<file path="config.mk">
export PLATFORM = ihp-sg13g2
export DESIGN_NAME = sn_write_sequencer
export DESIGN_NICKNAME = d
export VERILOG_FILES = /design/src/rtl/sn_seq_pkg.sv /design/src/rtl/sn_write_sequencer_arbiter.sv /design/src/rtl/sn_write_sequencer.sv
export SDC_FILE = /design/constraint.sdc
export NUM_CORES = 1
export LEC_CHECK = 0
export ABC_AREA = 0
export ABC_CLOCK_PERIOD_IN_PS = 1850
export BUFFER_PORTS_ARGS = -buffer_cell sg13g2_buf_2
export CORE_UTILIZATION = 58
export DETAILED_ROUTE_END_ITERATION = 6
export GPL_ROUTABILITY_DRIVEN = 1
export HOLD_SLACK_MARGIN = 0.05
export PLACE_DENSITY = 0.94
export SETUP_SLACK_MARGIN = 0.3
export SLEW_MARGIN = 20
export SYNTH_ARGS = -nofsm -noshare
export SYNTH_HDL_FRONTEND = slang
export SYNTH_SLANG_ARGS = --single-unit
</file>
<file path="constraint.sdc">
create_clock -name CLK -period 1.85 [get_ports CLK]
set_clock_uncertainty 0.15 [all_clocks]
set_input_delay 0.185 -clock CLK [delete_from_list [all_inputs] [get_ports CLK]]
set_output_delay 0.185 -clock CLK [all_outputs]
set_load 0.05 [all_outputs]
</file>
<file path="src/rtl/sn_seq_pkg.sv">
// Shared types and constants for the SN76489 write sequencer.
// Latency: n/a (types only).
// Backpressure: n/a (types only).
package sn_seq_pkg;

  localparam int SN_BYTE_W = 8;

  typedef enum logic [1:0] {
    IDLE  = 2'd0,
    SHIFT = 2'd1,
    LATCH = 2'd2,
    WAIT  = 2'd3
  } sn_seq_state_t;

endpackage

</file>
<file path="src/rtl/sn_write_sequencer_arbiter.sv">
// Purpose: one-hot request arbiter (sn_rr_arbiter), round-robin from ptr+1,
//   or lowest-index fixed priority when SN_SEQ_FIXED_PRIORITY_EN is defined.
// Latency: combinational. Backpressure: none; gnt is all-zero when req is all-zero.
// Ports: req  - request vector
//        ptr  - index of the last winner (ignored in fixed-priority builds)
//        gnt  - one-hot winner
module sn_rr_arbiter #(
  parameter int NUM_REQ = 2,
  parameter int PW      = 1
) (
  input  logic [NUM_REQ-1:0] req,
  input  logic [PW-1:0]      ptr,
  output logic [NUM_REQ-1:0] gnt
);

`ifdef SN_SEQ_FIXED_PRIORITY_EN
  logic unused_ptr;
  assign unused_ptr = ^ptr;

  // Scan high to low so the lowest set index is the last to overwrite gnt.
  always_comb begin
    gnt = '0;
    for (int i = NUM_REQ - 1; i >= 0; i--) begin
      if (req[i]) begin
        gnt    = '0;
        gnt[i] = 1'b1;
      end
    end
  end
`else
  logic [PW-1:0] idx;
  logic          found;

  // Search starts one past the previous winner so every requester gets a turn.
  always_comb begin
    gnt   = '0;
    found = 1'b0;
    idx   = '0;
    for (int i = 1; i <= NUM_REQ; i++) begin
      idx = PW'((int'(ptr) + i) % NUM_REQ);
      if (!found && req[idx]) begin
        gnt[idx] = 1'b1;
        found    = 1'b1;
      end
    end
  end
`endif

endmodule

</file>
<file path="src/rtl/sn_write_sequencer.sv">
// Purpose: arbitrate NUM_REQ command-byte requesters and serialise the winning
//   byte LSB-first into the SN76489 shift register, then strobe the latch.
// Latency: accept edge -> LATCH_STB 9 cycles; accept -> READY 1+8+1+WRITE_WAIT cycles.
// Backpressure: requests are only sampled in IDLE; REQ must be held until GNT.
// Ports: CLK/nRST (async active-low); REQ/REQ_DATA in; GNT one-hot pulse;
//   SR_DATA/SR_SHIFT drive the shift register; LATCH_STB/BYTE_OUT report the byte;
//   READY high only while idle.
// Build option: define SN_SEQ_FIXED_PRIORITY_EN for lowest-index-wins arbitration.
module sn_write_sequencer
  import sn_seq_pkg::*;
#(
  parameter int NUM_REQ    = 2,
  parameter int WRITE_WAIT = 32
) (
  input  logic                           CLK,
  input  logic                           nRST,
  input  logic [NUM_REQ-1:0]             REQ,
  input  logic [NUM_REQ*SN_BYTE_W-1:0]   REQ_DATA,
  output logic [NUM_REQ-1:0]             GNT,
  output logic                           SR_DATA,
  output logic                           SR_SHIFT,
  output logic                           LATCH_STB,
  output logic [SN_BYTE_W-1:0]           BYTE_OUT,
  output logic                           READY
);

  localparam int PW  = (NUM_REQ > 1) ? $clog2(NUM_REQ) : 1;
  localparam int WCW = (WRITE_WAIT > 0) ? $clog2(WRITE_WAIT + 1) : 1;

  sn_seq_state_t          state_q, state_d;
  logic [2:0]             bit_cnt_q;
  logic [WCW-1:0]         wait_cnt_q;
  logic [SN_BYTE_W-1:0]   shadow_q;
  logic [SN_BYTE_W-1:0]   byte_q;
  logic [PW-1:0]          ptr_q;
  logic [NUM_REQ-1:0]     gnt_q;
  logic [NUM_REQ-1:0]     win;
  logic [SN_BYTE_W-1:0]   win_data;

  sn_rr_arbiter #(
    .NUM_REQ (NUM_REQ),
    .PW      (PW)
  ) u_arb (
    .req (REQ),
    .ptr (ptr_q),
    .gnt (win)
  );

  always_comb begin
    win_data = '0;
    for (int i = 0; i < NUM_REQ; i++) begin
      if (win[i]) win_data = REQ_DATA[SN_BYTE_W*i +: SN_BYTE_W];
    end
  end

`ifndef SN_SEQ_FIXED_PRIORITY_EN
  logic [PW-1:0] win_idx;

  always_comb begin
    win_idx = '0;
    for (int i = 0; i < NUM_REQ; i++) begin
      if (win[i]) win_idx = PW'(i);
    end
  end
`endif

  // State register
  always_ff @(posedge CLK or negedge nRST) begin
    if (!nRST) state_q <= IDLE;
    else       state_q <= state_d;
  end

  // Next state
  always_comb begin
    state_d = state_q;
    case (state_q)
      IDLE:    if (|REQ) state_d = SHIFT;
      SHIFT:   if (bit_cnt_q == 3'd7) state_d = LATCH;
      LATCH:   state_d = (WRITE_WAIT == 0) ? IDLE : WAIT;
      WAIT:    if (wait_cnt_q == WCW'(1)) state_d = IDLE;
      default: state_d = IDLE;
    endcase
  end

  // Datapath: shadow byte, counters, round-robin pointer, grant pulse
  always_ff @(posedge CLK or negedge nRST) begin
    if (!nRST) begin
      gnt_q      <= '0;
      shadow_q   <= '0;
      byte_q     <= '0;
      bit_cnt_q  <= '0;
      wait_cnt_q <= '0;
      ptr_q      <= PW'(NUM_REQ - 1);
    end else begin
      gnt_q <= '0;
      case (state_q)
        IDLE: begin
          if (|REQ) begin
            shadow_q  <= win_data;
            gnt_q     <= win;
            bit_cnt_q <= '0;
`ifndef SN_SEQ_FIXED_PRIORITY_EN
            ptr_q     <= win_idx;
`endif
          end
        end
        SHIFT: begin
          bit_cnt_q <= bit_cnt_q + 3'd1;
          // Publish the byte as the last bit goes out so BYTE_OUT is valid with LATCH_STB.
          if (bit_cnt_q == 3'd7) byte_q <= shadow_q;
        end
        LATCH:   wait_cnt_q <= WCW'(WRITE_WAIT);
        WAIT:    wait_cnt_q <= wait_cnt_q - WCW'(1);
        default: ;
      endcase
    end
  end

  assign GNT       = gnt_q;
  assign SR_SHIFT  = (state_q == SHIFT);
  assign SR_DATA   = SR_SHIFT & shadow_q[bit_cnt_q];
  assign LATCH_STB = (state_q == LATCH);
  assign BYTE_OUT  = byte_q;
  assign READY     = (state_q == IDLE);

endmodule
</file>
After elaboration in Yosys (flattened, before gate mapping)

Cells that the tools add are included.

Input port bits: 20
ROM bits: 0
Memories: 0
Latch bits: 0
Register bits: 30
Memory bits (writable): 0
Logic and storage cells: 63

Mux-type cells: 25
Eq/ne operators: 8
Divide/modulo/power cells: 0
Reductions and logical operators: 12
Multipliers: 0
Bitwise gates (word level): 2
$add $sub $neg: 4
Shift operators: 0
$lt $le $gt $ge: 5

Operators with widths:

| kind                                                                    | count |
|---|---|
| 8-bit two-way mux                                                       | 2 |
| 2-bit two-way mux                                                       | 7 |
| 6-bit case mux with 2 select lines                                      | 1 |
| 1-bit two-way mux                                                       | 9 |
| 2-bit case mux with 4 select lines                                      | 1 |
| 6-bit by 1-bit == test with 1-bit output, second input constant         | 1 |
| 3-bit case mux with 2 select lines                                      | 1 |
| 2-bit AND reduction                                                     | 3 |
| 6-bit by 1-bit subtractor with 6-bit output, second input constant      | 1 |
| 2-bit == test, second input constant                                    | 2 |
| 1-bit by 2-bit < comparator with 1-bit output, second input constant    | 2 |
| 3-bit by 4-bit < comparator with 1-bit output, second input constant    | 1 |
| 2-bit by 1-bit inequality test with 1-bit output, second input constant | 2 |
| 2-bit nonzero test                                                      | 2 |
| 3-bit by 1-bit adder with 3-bit output, second input constant           | 1 |
| 1-bit binary-select mux with 3-bit select                               | 1 |
| 3-bit == test, second input constant                                    | 1 |
| 1-bit logical AND                                                       | 3 |
| 3-bit two-way mux                                                       | 1 |
| 3-bit AND reduction                                                     | 1 |
| 1-bit adder, second input constant                                      | 2 |
| 1-bit demux with 1-bit select                                           | 2 |
| 2-bit by 1-bit == test with 1-bit output, second input constant         | 1 |
| 1-bit greater-or-equal comparator, second input constant                | 2 |
| 6 further kinds                                                         | 6 |

Depth between registers and ports, before layout

Gate-level depths: netlist (run 1).

Depth after elaboration: 10
Depth in mapped cells: 6

Cells and area by module

From an unflattened synthesis (run 1), not the netlist that was laid out.

Cells, all modules: 149
Area total of the unflattened synthesis: 2,812.3 µm²

Modules (own cells, without submodules):

| module             | area each (µm²) | times used | cells each |
|---|---|---|---|
| sn_write_sequencer | 2,779.7         | 1          | 145 |
| sn_rr_arbiter      | 32.7            | 1          | 4 |

Least setup slack after synthesis (run 1)

OpenSTA, ideal clock, no wires.

Path kind: register -> output
From: register bit_cnt_q[2]
To: output port SR_DATA
Cell stages (with the launch flop): 5
Buffers on the path: 1
Setup slack: 0.580 ns
Required time: 1.515 ns
Arrival time: 0.935 ns
Path through: dfrbpq_1 buf_1 o21ai_1 mux4_1 nor2_1

Word-level cells in the longest chain between the ends: 3

RTL lines:

| what                                      | RTL line                  | text |
|---|---|---|
| from (decl)                               | sn_write_sequencer.sv:31  | `logic [2:0] bit_cnt_q;` |
| from (signal assigned)                    | sn_write_sequencer.sv:108 | `bit_cnt_q <= bit_cnt_q + 3'd1;` |
| 1-bit binary-select mux with 3-bit select | sn_write_sequencer.sv:121 | `assign SR_DATA = SR_SHIFT & shadow_q[bit_cnt_q];` |
| 1-bit two-way mux (implied by the code)   | sn_write_sequencer.sv:121 |  |
| 1-bit bitwise AND                         | sn_write_sequencer.sv:121 |  |
| to (decl)                                 | sn_write_sequencer.sv:20  | `output logic SR_DATA,` |

No other way between the ends. The select of a mux whose other input is x is not followed.

Worst setup path in the final report (run 1)

From: input port REQ[0]
To: register shadow_q[7]

Word-level cells in the longest chain between the ends: 8
Elaborated cells on any way between the ends: 14

RTL lines:

| what                                                  | RTL line                         | text |
|---|---|---|
| from (decl)                                           | sn_write_sequencer.sv:17         | `input logic [NUM_REQ-1:0] REQ,` |
| 1-bit two-way mux (implied by the code) (2 in series) | sn_write_sequencer_arbiter.sv:41 | `if (!found && req[idx]) begin` |
| 1-bit two-way mux                                     | sn_write_sequencer_arbiter.sv:41 |  |
| 1-bit zero test                                       | sn_write_sequencer_arbiter.sv:41 |  |
| 1-bit logical AND                                     | sn_write_sequencer_arbiter.sv:41 |  |
| 2-bit two-way mux                                     | sn_write_sequencer_arbiter.sv:41 |  |
| 8-bit two-way mux (2 in series)                       | sn_write_sequencer.sv:52         | `if (win[i]) win_data = REQ_DATA[SN_BYTE_W*i +: SN_BYTE_W];` |
| to (signal assigned)                                  | sn_write_sequencer.sv:99         | `shadow_q <= win_data;` |
| to (decl)                                             | sn_write_sequencer.sv:33         | `logic [SN_BYTE_W-1:0] shadow_q;` |

Parallel ways exist; a longest one is shown, timed or not. The select of a mux whose other input is x is not followed.
A chain may end at the register's enable or synchronous reset.

==> results of run 1 <==
==> power by group through the flow <==
stage | logic [W] | registers, W | clock network (W)
floorplan | 0.000534 | 0.00154 | 0
global placement | 0.000806 | 0.00145 | 0
detailed placement | 0.000855 | 0.00147 | 0
CTS | 0.000893 | 0.00146 | 0.000240
global route | 0.000995 | 0.00150 | 0.000270
finish | 0.000915 | 0.00147 | 0.000240
==> cell type report <==
class / instances / area [um2]
sequential: 30 / 1470
multi-input combinational: 101 / 1060
fill: 164 / 989
timing repair buffer: 61 / 653
clock buffer: 9 / 81.6
inverter: 10 / 56.2
clock inverter: 2 / 10.9
==> sequential cells by signal (all words and copies together) (netlist names) <==
name / flops
wait_cnt_q: 6
bit_cnt_q: 3
BYTE_OUT: 8
GNT: 2
state_q: 2
ptr_q: 1
shadow_q: 8
==> kinds of logic (layout without fill, tap and decap cells) <==
group	count (synthesis)	after routing	share of synthesized area (%)
simple gates	49	49	16.7
mux	9	9	6.86
buf+inv	15	82	5.50
flops	30	30	55.0
compound gates	43	43	15.9
==> cells in the mapped netlist (all sizes together), types with 5 or more instances <==
| library cell | instances | area share (%) |
|---|---|---|
| inv | 10 | 2.1 |
| mux2 | 8 | 5.4 |
| and2 | 5 | 1.7 |
| a21oi | 17 | 6.2 |
| nor2 | 17 | 5.2 |
| nor3 | 5 | 1.7 |
| buf | 5 | 3.4 |
| nand2 | 6 | 1.8 |
| a22oi | 9 | 3.7 |
| o21ai | 15 | 5.1 |
| nand2b | 7 | 2.4 |
| dfrbpq | 30 | 55 |
==> worst min-delay path by stage <==
stage	from	to	depth (start not counted)
CTS	REQ_DATA[5]	shadow_q[5]	3
global placement	ptr_q	ptr_q	2
floorplan	nRST	BYTE_OUT[0]	0
detailed placement	BYTE_OUT[0]	BYTE_OUT[0]	1
finish	REQ_DATA[2]	shadow_q[2]	3
global route	REQ_DATA[0]	shadow_q[0]	3
==> worst max-delay path, cell delays in order <==
cell and delay [ps]:
dlygate4sd3_1 340, buf_2 100, inv_1 40, a21oi_1 90, buf_2 150, a22oi_1 90, dlygate4sd3_1 400, a21oi_1 80
==> metrics by stage <==
| stage | setup slack, ps | power [W] |
|---|---|---|
| after floorplan | 580 | 0.00208 |
| after global placement | 670 | 0.00226 |
| after detailed placement | 606 | 0.00233 |
| after CTS | 316 | 0.00260 |
| after global routing | 312 | 0.00277 |
| final | 342 | 0.00263 |
==> metal layers <==
layer / vias up / wire, um
Metal3: 80 / 2260
Metal5: - / 0
Metal4: 0 / 451
Metal1: 671 / -
Metal2: 620 / 3160
==> timing repair <==
action,in CTS,in global routing
setup endpoints to repair,0,7
setup buffers,0,0
hold buffers,16,1
endpoints found under the hold margin,11,1
resized for setup,0,4
==> results.json, run 1 <==
{
  "drt_iter0_markers": 174,
  "cp-start-kind": "primary input",
  "p_comb_share_pct": 34.9,
  "htree_levels": 3,
  "dieArea_um2": 10600,
  "netSwitchingFraction_pct": 33.5,
  "drt-pass1-iter-count": 4,
  "finalCritPeriodShare_pct": 81.5,
  "yosysSeqAreaShare_pct": 55.0,
  "status": "finished clean",
  "die_x_um": 103,
  "root_buffer": "buf_2",
  "grt_overflow": 0,
  "max_freq_mhz": 663,
  "pwr_density_cell_nw_per_um2": 789,
  "syn2layout_area_growth_pct": 24.6,
  "rows": 17,
  "top_usage_layer": "Metal2",
  "grtUsagemetal4_pct": 0,
  "gp_congestion": 0.519,
  "yosysWarnings": 1,
  "r2r_cells": 6,
  "synth_area_um2": 2670,
  "setup_viol": 0,
  "grt_pass1_vias": 1372,
  "wl_per_cell_um": 27.6,
  "diodes": 0,
  "mostFrequentLayoutCell": "buf_2",
  "p_switching_w": 0.000879,
  "core_area_um2": 4320,
  "max_cap_viol_count": 0,
  "track_usage_pct": 8.27,
  "n_tap_cell": 0,
  "grt_max_degree": 9,
  "p_int_w": 0.00175,
  "use_metal2_pct": 24.3,
  "fin_cells": 213,
  "ios": 34,
  "ant_nets": 0,
  "antenna_found_initial": 0,
  "endpoint_kind": "flop",
  "layout_common_cells": "buf_2, dfrbpq_1, dlygate4sd3_1",
  "clockBufferDepth": 2,
  "syn_inst": 146,
  "reg2reg_to": "shadow_q[7]",
  "critPathMaxFanout": 8,
  "die-height_um": 103,
  "sequentialPowerShare_pct": 56.0,
  "crit_required_ps": 1810,
  "p_clk_share_pct": 9.1,
  "placed_area_um2": 2970,
  "slew_headroom_pct": 88.2,
  "yosysUniqueCellTypes": 29,
  "cts_buffers": 9,
  "syn_avg_cell_area_um2": 18.3,
  "endpoint": "shadow_q[7]",
  "drv_fanout": 0,
  "cp.arrival_ps": 1470,
  "cts_tree": "built",
  "dp.cells": 186,
  "leakage_nw": 89.8,
  "drv_slew": 0,
  "syn-num-nets": 166,
  "final_layout_size_suffix_gt1_share_pct": 26.3,
  "drc": 0,
  "finalSetupTns_ps": 0,
  "grtUsagemetal3_pct": 10.7,
  "ys_ff_latch": 30,
  "avgViaCountPerCell": 6.44,
  "wl_mm": 5.88,
  "initial_utilization_pct": 61.9,
  "grt_pass1_wl_mm": 9.39,
  "reg2reg_slack_ps": 520,
  "fin_util_pct": 77.1,
  "finalCriticalPeriod_ps": 1510,
  "hold_violations": 0,
  "hold_slack_ps": 53.3,
  "rsz0062_at_grt": "no",
  "clock_sinks": 30,
  "cp-startpoint": "REQ[0]",
  "synthFlopType": "dfrbpq_1",
  "clkTransAtPathRegs_ps": 50,
  "num_vias": 1371,
  "peakVddDrop_mv": 6.08,
  "place_hpwl_mm": 3.93,
  "timing.rr.start": "ptr_q",
  "final_area_um2": 3330,
  "max_slew.worst_pin.slew_ps": 297,
  "clock_latency_ps": 230,
  "nets": 233,
  "io_buffers": 33,
  "hold_class": "primary input to flop",
  "crit_type": "primary input to flop"
}
No activity file was read; power rests on OpenSTA's default activity.
==> inputs of run 2 (changes only) <==
- ABC_CLOCK_PERIOD_IN_PS: 1850 -> 1200
- CORE_UTILIZATION: 58 -> 49
- PLACE_DENSITY: 0.94 -> 0.85
- clock period: 1.85 -> 1.2 ns (I/O delays scaled with it)
==> run 2 against run 1 <==
The run now ends with setup timing unresolved. Sequential power rose by 59%. Final cell count up 16%. Clock-buffer cell count is 5 higher. Die area rose by 12%. Register-to-register slack worse by 490 ps. Combinational power grew 130%. Power up 94%. First-iteration DRC count is 53% higher. Sequential share of layout area is 8.1 points lower.
==> results.json, run 2 (synthesized netlist as in run 1, its figures left out) <==
{
  "status": "finished with violations",
  "violations": "setup timing",
  "leakage_nw": 120,
  "hold_class": "primary input to flop",
  "hold_violations": 0,
  "place_ws_ps": 123,
  "drt_iter0_markers": 266,
  "setup_slack_ps": -71.0,
  "nets": 262,
  "cpPeakStageDelay_ps": 200,
  "cts_buffers": 9,
  "die_x_um": 109,
  "avgViaCountPerCell": 6.86,
  "peakVddDrop_mv": 9.72,
  "crit_type": "flop to primary output",
  "wl_per_cell_um": 33.7,
  "reg2reg_to": "BYTE_OUT[5]",
  "critPathMaxFanout": 8,
  "finalSetupTns_ps": -71.0,
  "layout_common_cells": "buf_2, buf_1, dfrbpq_1",
  "drc": 0,
  "ant_nets": 0,
  "r2r_cells": 6,
  "clockBufferDepth": 2,
  "grt_overflow": 0,
  "grt_pass1_wl_mm": 11.1,
  "cts_tree": "built",
  "grt_max_degree": 9,
  "drt-pass1-iter-count": 4,
  "syn2layout_area_growth_pct": 54.6,
  "wl_metal2_mm": 4.15,
  "min_to": "GNT[0]",
  "cp.arrival_ps": 1000,
  "reg2reg_slack_ps": 30,
  "diodes": 0,
  "rsz0062_at_grt": "yes",
  "wl_metal4_mm": 1.15,
  "num_vias": 1695,
  "max_cap_viol_count": 0,
  "place_hpwl_mm": 4.19,
  "mostFrequentLayoutCell": "buf_2",
  "root_buffer": "buf_4",
  "placed_area_um2": 3020,
  "clock_sinks": 30,
  "wl_mm": 8.33,
  "ff_latch_area_um2": 1490,
  "clkTransAtPathRegs_ps": 40,
  "timing.rr.start": "bit_cnt_q[2]",
  "grt_pass1_vias": 1525,
  "path_common_cell": "buf_8",
  "cp-start-kind": "flop",
  "crit_slowest_cell": "dfrbpq_2",
  "slew_headroom_pct": 88.6,
  "dr_wl_metal3_mm": 3.01,
  "crit_required_ps": 930,
  "io_buffers": 33,
  "setup_viol": 1,
  "n_tap_cell": 0,
  "die-height_um": 109,
  "dieArea_um2": 11800,
  "final_area_um2": 4130,
  "final_layout_size_suffix_gt1_share_pct": 43.7,
  "rows": 19,
  "gp_congestion": 0.528,
  "ios": 34,
  "core_area_um2": 5270,
  "htree_levels": 3,
  "clock_latency_ps": 230,
  "fillers": 183,
  "antenna_found_initial": 0,
  "track_usage_pct": 8.83,
  "finalCriticalPeriod_ps": 1270,
  "drv_fanout": 0,
  "multiInputGateArea_um2": 1150,
  "hp-start": "REQ[1]",
  "path_cells": "buf_8 > nand2b_1 > o21ai_1 > mux4_1 > nor2_2 > buf_8",
  "hold_slack_ps": 54.4,
  "drv_slew": 0,
  "finalCritPeriodShare_pct": 106,
  "pwr_density_cell_nw_per_um2": 1230,
  "endpoint_kind": "primary output",
  "initial_utilization_pct": 50.7,
  "max_freq_mhz": 787,
  "hold_buffers": 18,
  "holdPathStages": 3,
  "max_slew.worst_pin.slew_ps": 286
}
-- run 2: what timing repair did --
item / in CTS / in global routing
gates resized for setup: 35 / 35
setup endpoints to repair: 29 / 32
endpoints found under the hold margin: 13 / 1
pin swaps: 7 / 8
setup buffers: 14 / 11
-- run 2: area by class of cell --
cell class / instances / share of cell area (%)
clock buffers: 14 / 4.04
clock inverters: 2 / 0.264
inverters: 10 / 1.45
multi-input cells: 101 / 27.9
flip-flops and latches: 30 / 36.1
repair buffers: 90 / 30.2
-- run 2: metal layers --
metal | vias to the layer above | GRT usage [%] | part of all wire (%)
Metal5 | - | 0 | 0.19
Metal4 | 2 | 1.37 | 14
Metal3 | 171 | 10.5 | 36
Metal2 | 785 | 25.7 | 50
Metal1 | 737 | - | -
-- run 2: worst max-delay path by stage --
stage	startpoint	endpoint	slack, ps	depth (start not counted)
global route	bit_cnt_q[2]	SR_DATA	-140	6
CTS	bit_cnt_q[2]	SR_DATA	-30	6
detailed placement	bit_cnt_q[2]	SR_DATA	120	6
finish	bit_cnt_q[2]	SR_DATA	-70	6
global placement	bit_cnt_q[2]	SR_DATA	160	6
floorplan	state_q[0]	shadow_q[0]	6	6
-- run 2: worst max-delay path, delay by kind of cell, from the launching register on --
kind / cells / cell delay, ps
AO/OA/AOI/OAI: 1 / 70
flip-flops: 1 / 200
multiplexers: 1 / 200
buffers and inverters: 2 / 180
AND/OR/NAND/NOR: 2 / 140
-- run 2: power by group --
| group | switching (W) | internal, W |
|---|---|---|
| Clock | 0.000285 | 0.000326 |
| Combinational | 0.00113 | 0.00102 |
| Sequential | 0.000324 | 0.00200 |
| Total | 0.00174 | 0.00335 |
-- run 2: per-stage QoR --
stage                     total power [W]  utilization [%]  std cells
after floorplan                   0.00323                -        146
after global placement            0.00355             57.2        188
after detailed placement          0.00367             57.2        188
after CTS                         0.00458             72.5        236
after global routing              0.00529             78.3        247
final                             0.00509             78.3        247
==> inputs of run 3 (changes only) <==
- ABC_CLOCK_PERIOD_IN_PS: 1200 -> 1340
- CORE_ASPECT_RATIO: not set -> 1.25
- CORE_UTILIZATION: 49 -> 54
- PLACE_DENSITY: 0.85 -> 0.89
- clock period: 1.2 -> 1.34 ns (I/O delays scaled with it)
==> run 3 against run 2 <==
The flow now finishes without violations. Critical path depth shrank 1. Worst setup slack improved by 78 ps. Global-route usage grew 0.13 points. Clock-buffer cell count unchanged. Flip-flop and latch count is the same. Power shrank 17%. Die area is 6.1% lower. Final cell count down 2.4%. Via count down 3.6%. Register-to-register slack better by 50 ps. Clock power is 9.6% lower. Critical endpoint unchanged. Largest power group unchanged.
==> results.json, run 3 (synthesized netlist as in run 1, its figures left out) <==
{
  "die_x_um": 97.9,
  "drc": 0,
  "dp.cells": 188,
  "crit_required_ps": 1060,
  "pwr_density_cell_nw_per_um2": 1120,
  "crit_type": "flop to primary output",
  "finalCriticalPeriod_ps": 1330,
  "clockBufferDepth": 2,
  "io_buffers": 33,
  "leakage_nw": 93.9,
  "grt_max_degree": 9,
  "cts_tree": "built",
  "die-height_um": 114,
  "hold_slack_ps": 86.6,
  "clkTransAtPathRegs_ps": 50,
  "diodes": 0,
  "antenna_found_initial": 0,
  "cp.arrival_ps": 1050,
  "hold_violations": 0,
  "root_buffer": "buf_4",
  "final_layout_size_suffix_gt1_share_pct": 32.4,
  "status": "finished clean",
  "wl_per_cell_um": 31.4,
  "grt_pass1_vias": 1535,
  "rsz0062_at_grt": "yes",
  "track_usage_pct": 8.96,
  "cts_buffers": 9,
  "critPathMaxFanout": 3,
  "num_vias": 1634,
  "endpoint_kind": "primary output",
  "wl_mm": 7.56,
  "nets": 256,
  "p_comb_share_pct": 38.6,
  "place_hpwl_mm": 3.92,
  "gp_congestion": 0.519,
  "drt_iter0_markers": 173,
  "initial_utilization_pct": 56.7,
  "p_switching_w": 0.00146,
  "avgViaCountPerCell": 6.78,
  "n_tap_cell": 0,
  "htree_levels": 3,
  "clock_sinks": 30,
  "drv_fanout": 0,
  "fillers": 166,
  "ant_nets": 0,
  "peakVddDrop_mv": 5.38,
  "syn2layout_area_growth_pct": 42.2,
  "drv_slew": 0,
  "layout_common_cells": "buf_2, buf_1, dfrbpq_1",
  "setup_viol": 0,
  "grt_overflow": 0,
  "finalSetupTns_ps": 0,
  "p_int_w": 0.00279,
  "sequentialPowerShare_pct": 48.3,
  "p_clk_share_pct": 13.0,
  "grt_pass1_wl_mm": 10.4,
  "rows": 20,
  "core_area_um2": 4720,
  "clock_latency_ps": 220,
  "cp-start-kind": "flop",
  "fin_cells": 241,
  "ios": 34,
  "hold_class": "primary input to flop",
  "max_cap_viol_count": 0,
  "mostFrequentLayoutCell": "buf_2",
  "drt-pass1-iter-count": 4,
  "max_slew.worst_pin.slew_ps": 375,
  "max_freq_mhz": 750,
  "netSwitchingFraction_pct": 34.3,
  "finalCritPeriodShare_pct": 99.4,
  "dieArea_um2": 11100,
  "slew_headroom_pct": 85.0
}
## run 3: final cells by class
| class | instances | area [um2] | share of cell area (%) |
|---|---|---|---|
| flip-flops and latches | 30 | 1480 | 39.0 |
| repair buffers | 84 | 982 | 25.8 |
| multi-input cells | 101 | 1100 | 28.9 |
| inverters | 10 | 58.1 | 1.53 |
| clock inverters | 2 | 10.9 | 0.287 |
| clock buffers | 14 | 167 | 4.39 |
## run 3: final timing paths
check | startpoint | endpoint | slack, ps | cells past startpoint
worst max-delay path | shadow_q[5] | SR_DATA | 7 | 5
worst min-delay path | REQ[1] | GNT[1] | 90 | 3
worst max register to register | bit_cnt_q[2] | BYTE_OUT[1] | 80 | 6
worst min register to register | BYTE_OUT[0] | BYTE_OUT[0] | 170 | 1
max in group asynchronous | nRST | BYTE_OUT[1] | 380 | 3
min in group asynchronous | nRST | bit_cnt_q[0] | 360 | 2
## run 3: timing repair
item	CTS	global route
hold endpoints to repair	10	0
setup buffers	8	10
endpoints found under the setup margin	20	27
hold buffers	19	0
resized for setup	13	22
pin swaps	1	4
## run 3: power by group through the flow
stage | Combinational [W] | Clock, W | Sequential, W
2_1_floorplan | 0.000746 | 0 | 0.00213
3_3_place_gp | 0.00112 | 0 | 0.00200
3_5_place_dp | 0.00119 | 0 | 0.00202
4_1_cts | 0.00139 | 0.000525 | 0.00200
5_1_grt | 0.00175 | 0.000589 | 0.00208
6_report | 0.00164 | 0.000553 | 0.00205
## run 3: per-layer routing
layer	global-route usage, %	part of all wire [%]	routed length, um	vias up
Metal4	2.04	13	951	6
Metal2	24.6	50	3800	778
Metal1	-	-	-	721
Metal3	11.3	37	2800	129
Metal5	0	0.11	8	-
## run 3: worst max-delay path, stage by stage, from the launching register on
cell and delay (ps):
dfrbpq_1 240, nand2b_1 100, o21ai_1 80, mux4_1 220, nor2_2 90, buf_8 100
## run 3: stage by stage
step / power, W / util (%) / worst slack (ps) / cell area, um2
after floorplan: 0.00288 / - / 146 / 2680
after global placement: 0.00312 / 63.3 / 218 / 2990
after detailed placement: 0.00321 / 63.3 / 124 / 2990
after CTS: 0.00392 / 76.7 / 63.7 / 3620
after global routing: 0.00442 / 80.5 / -61.4 / 3800
final: 0.00424 / 80.5 / 7.46 / 3800
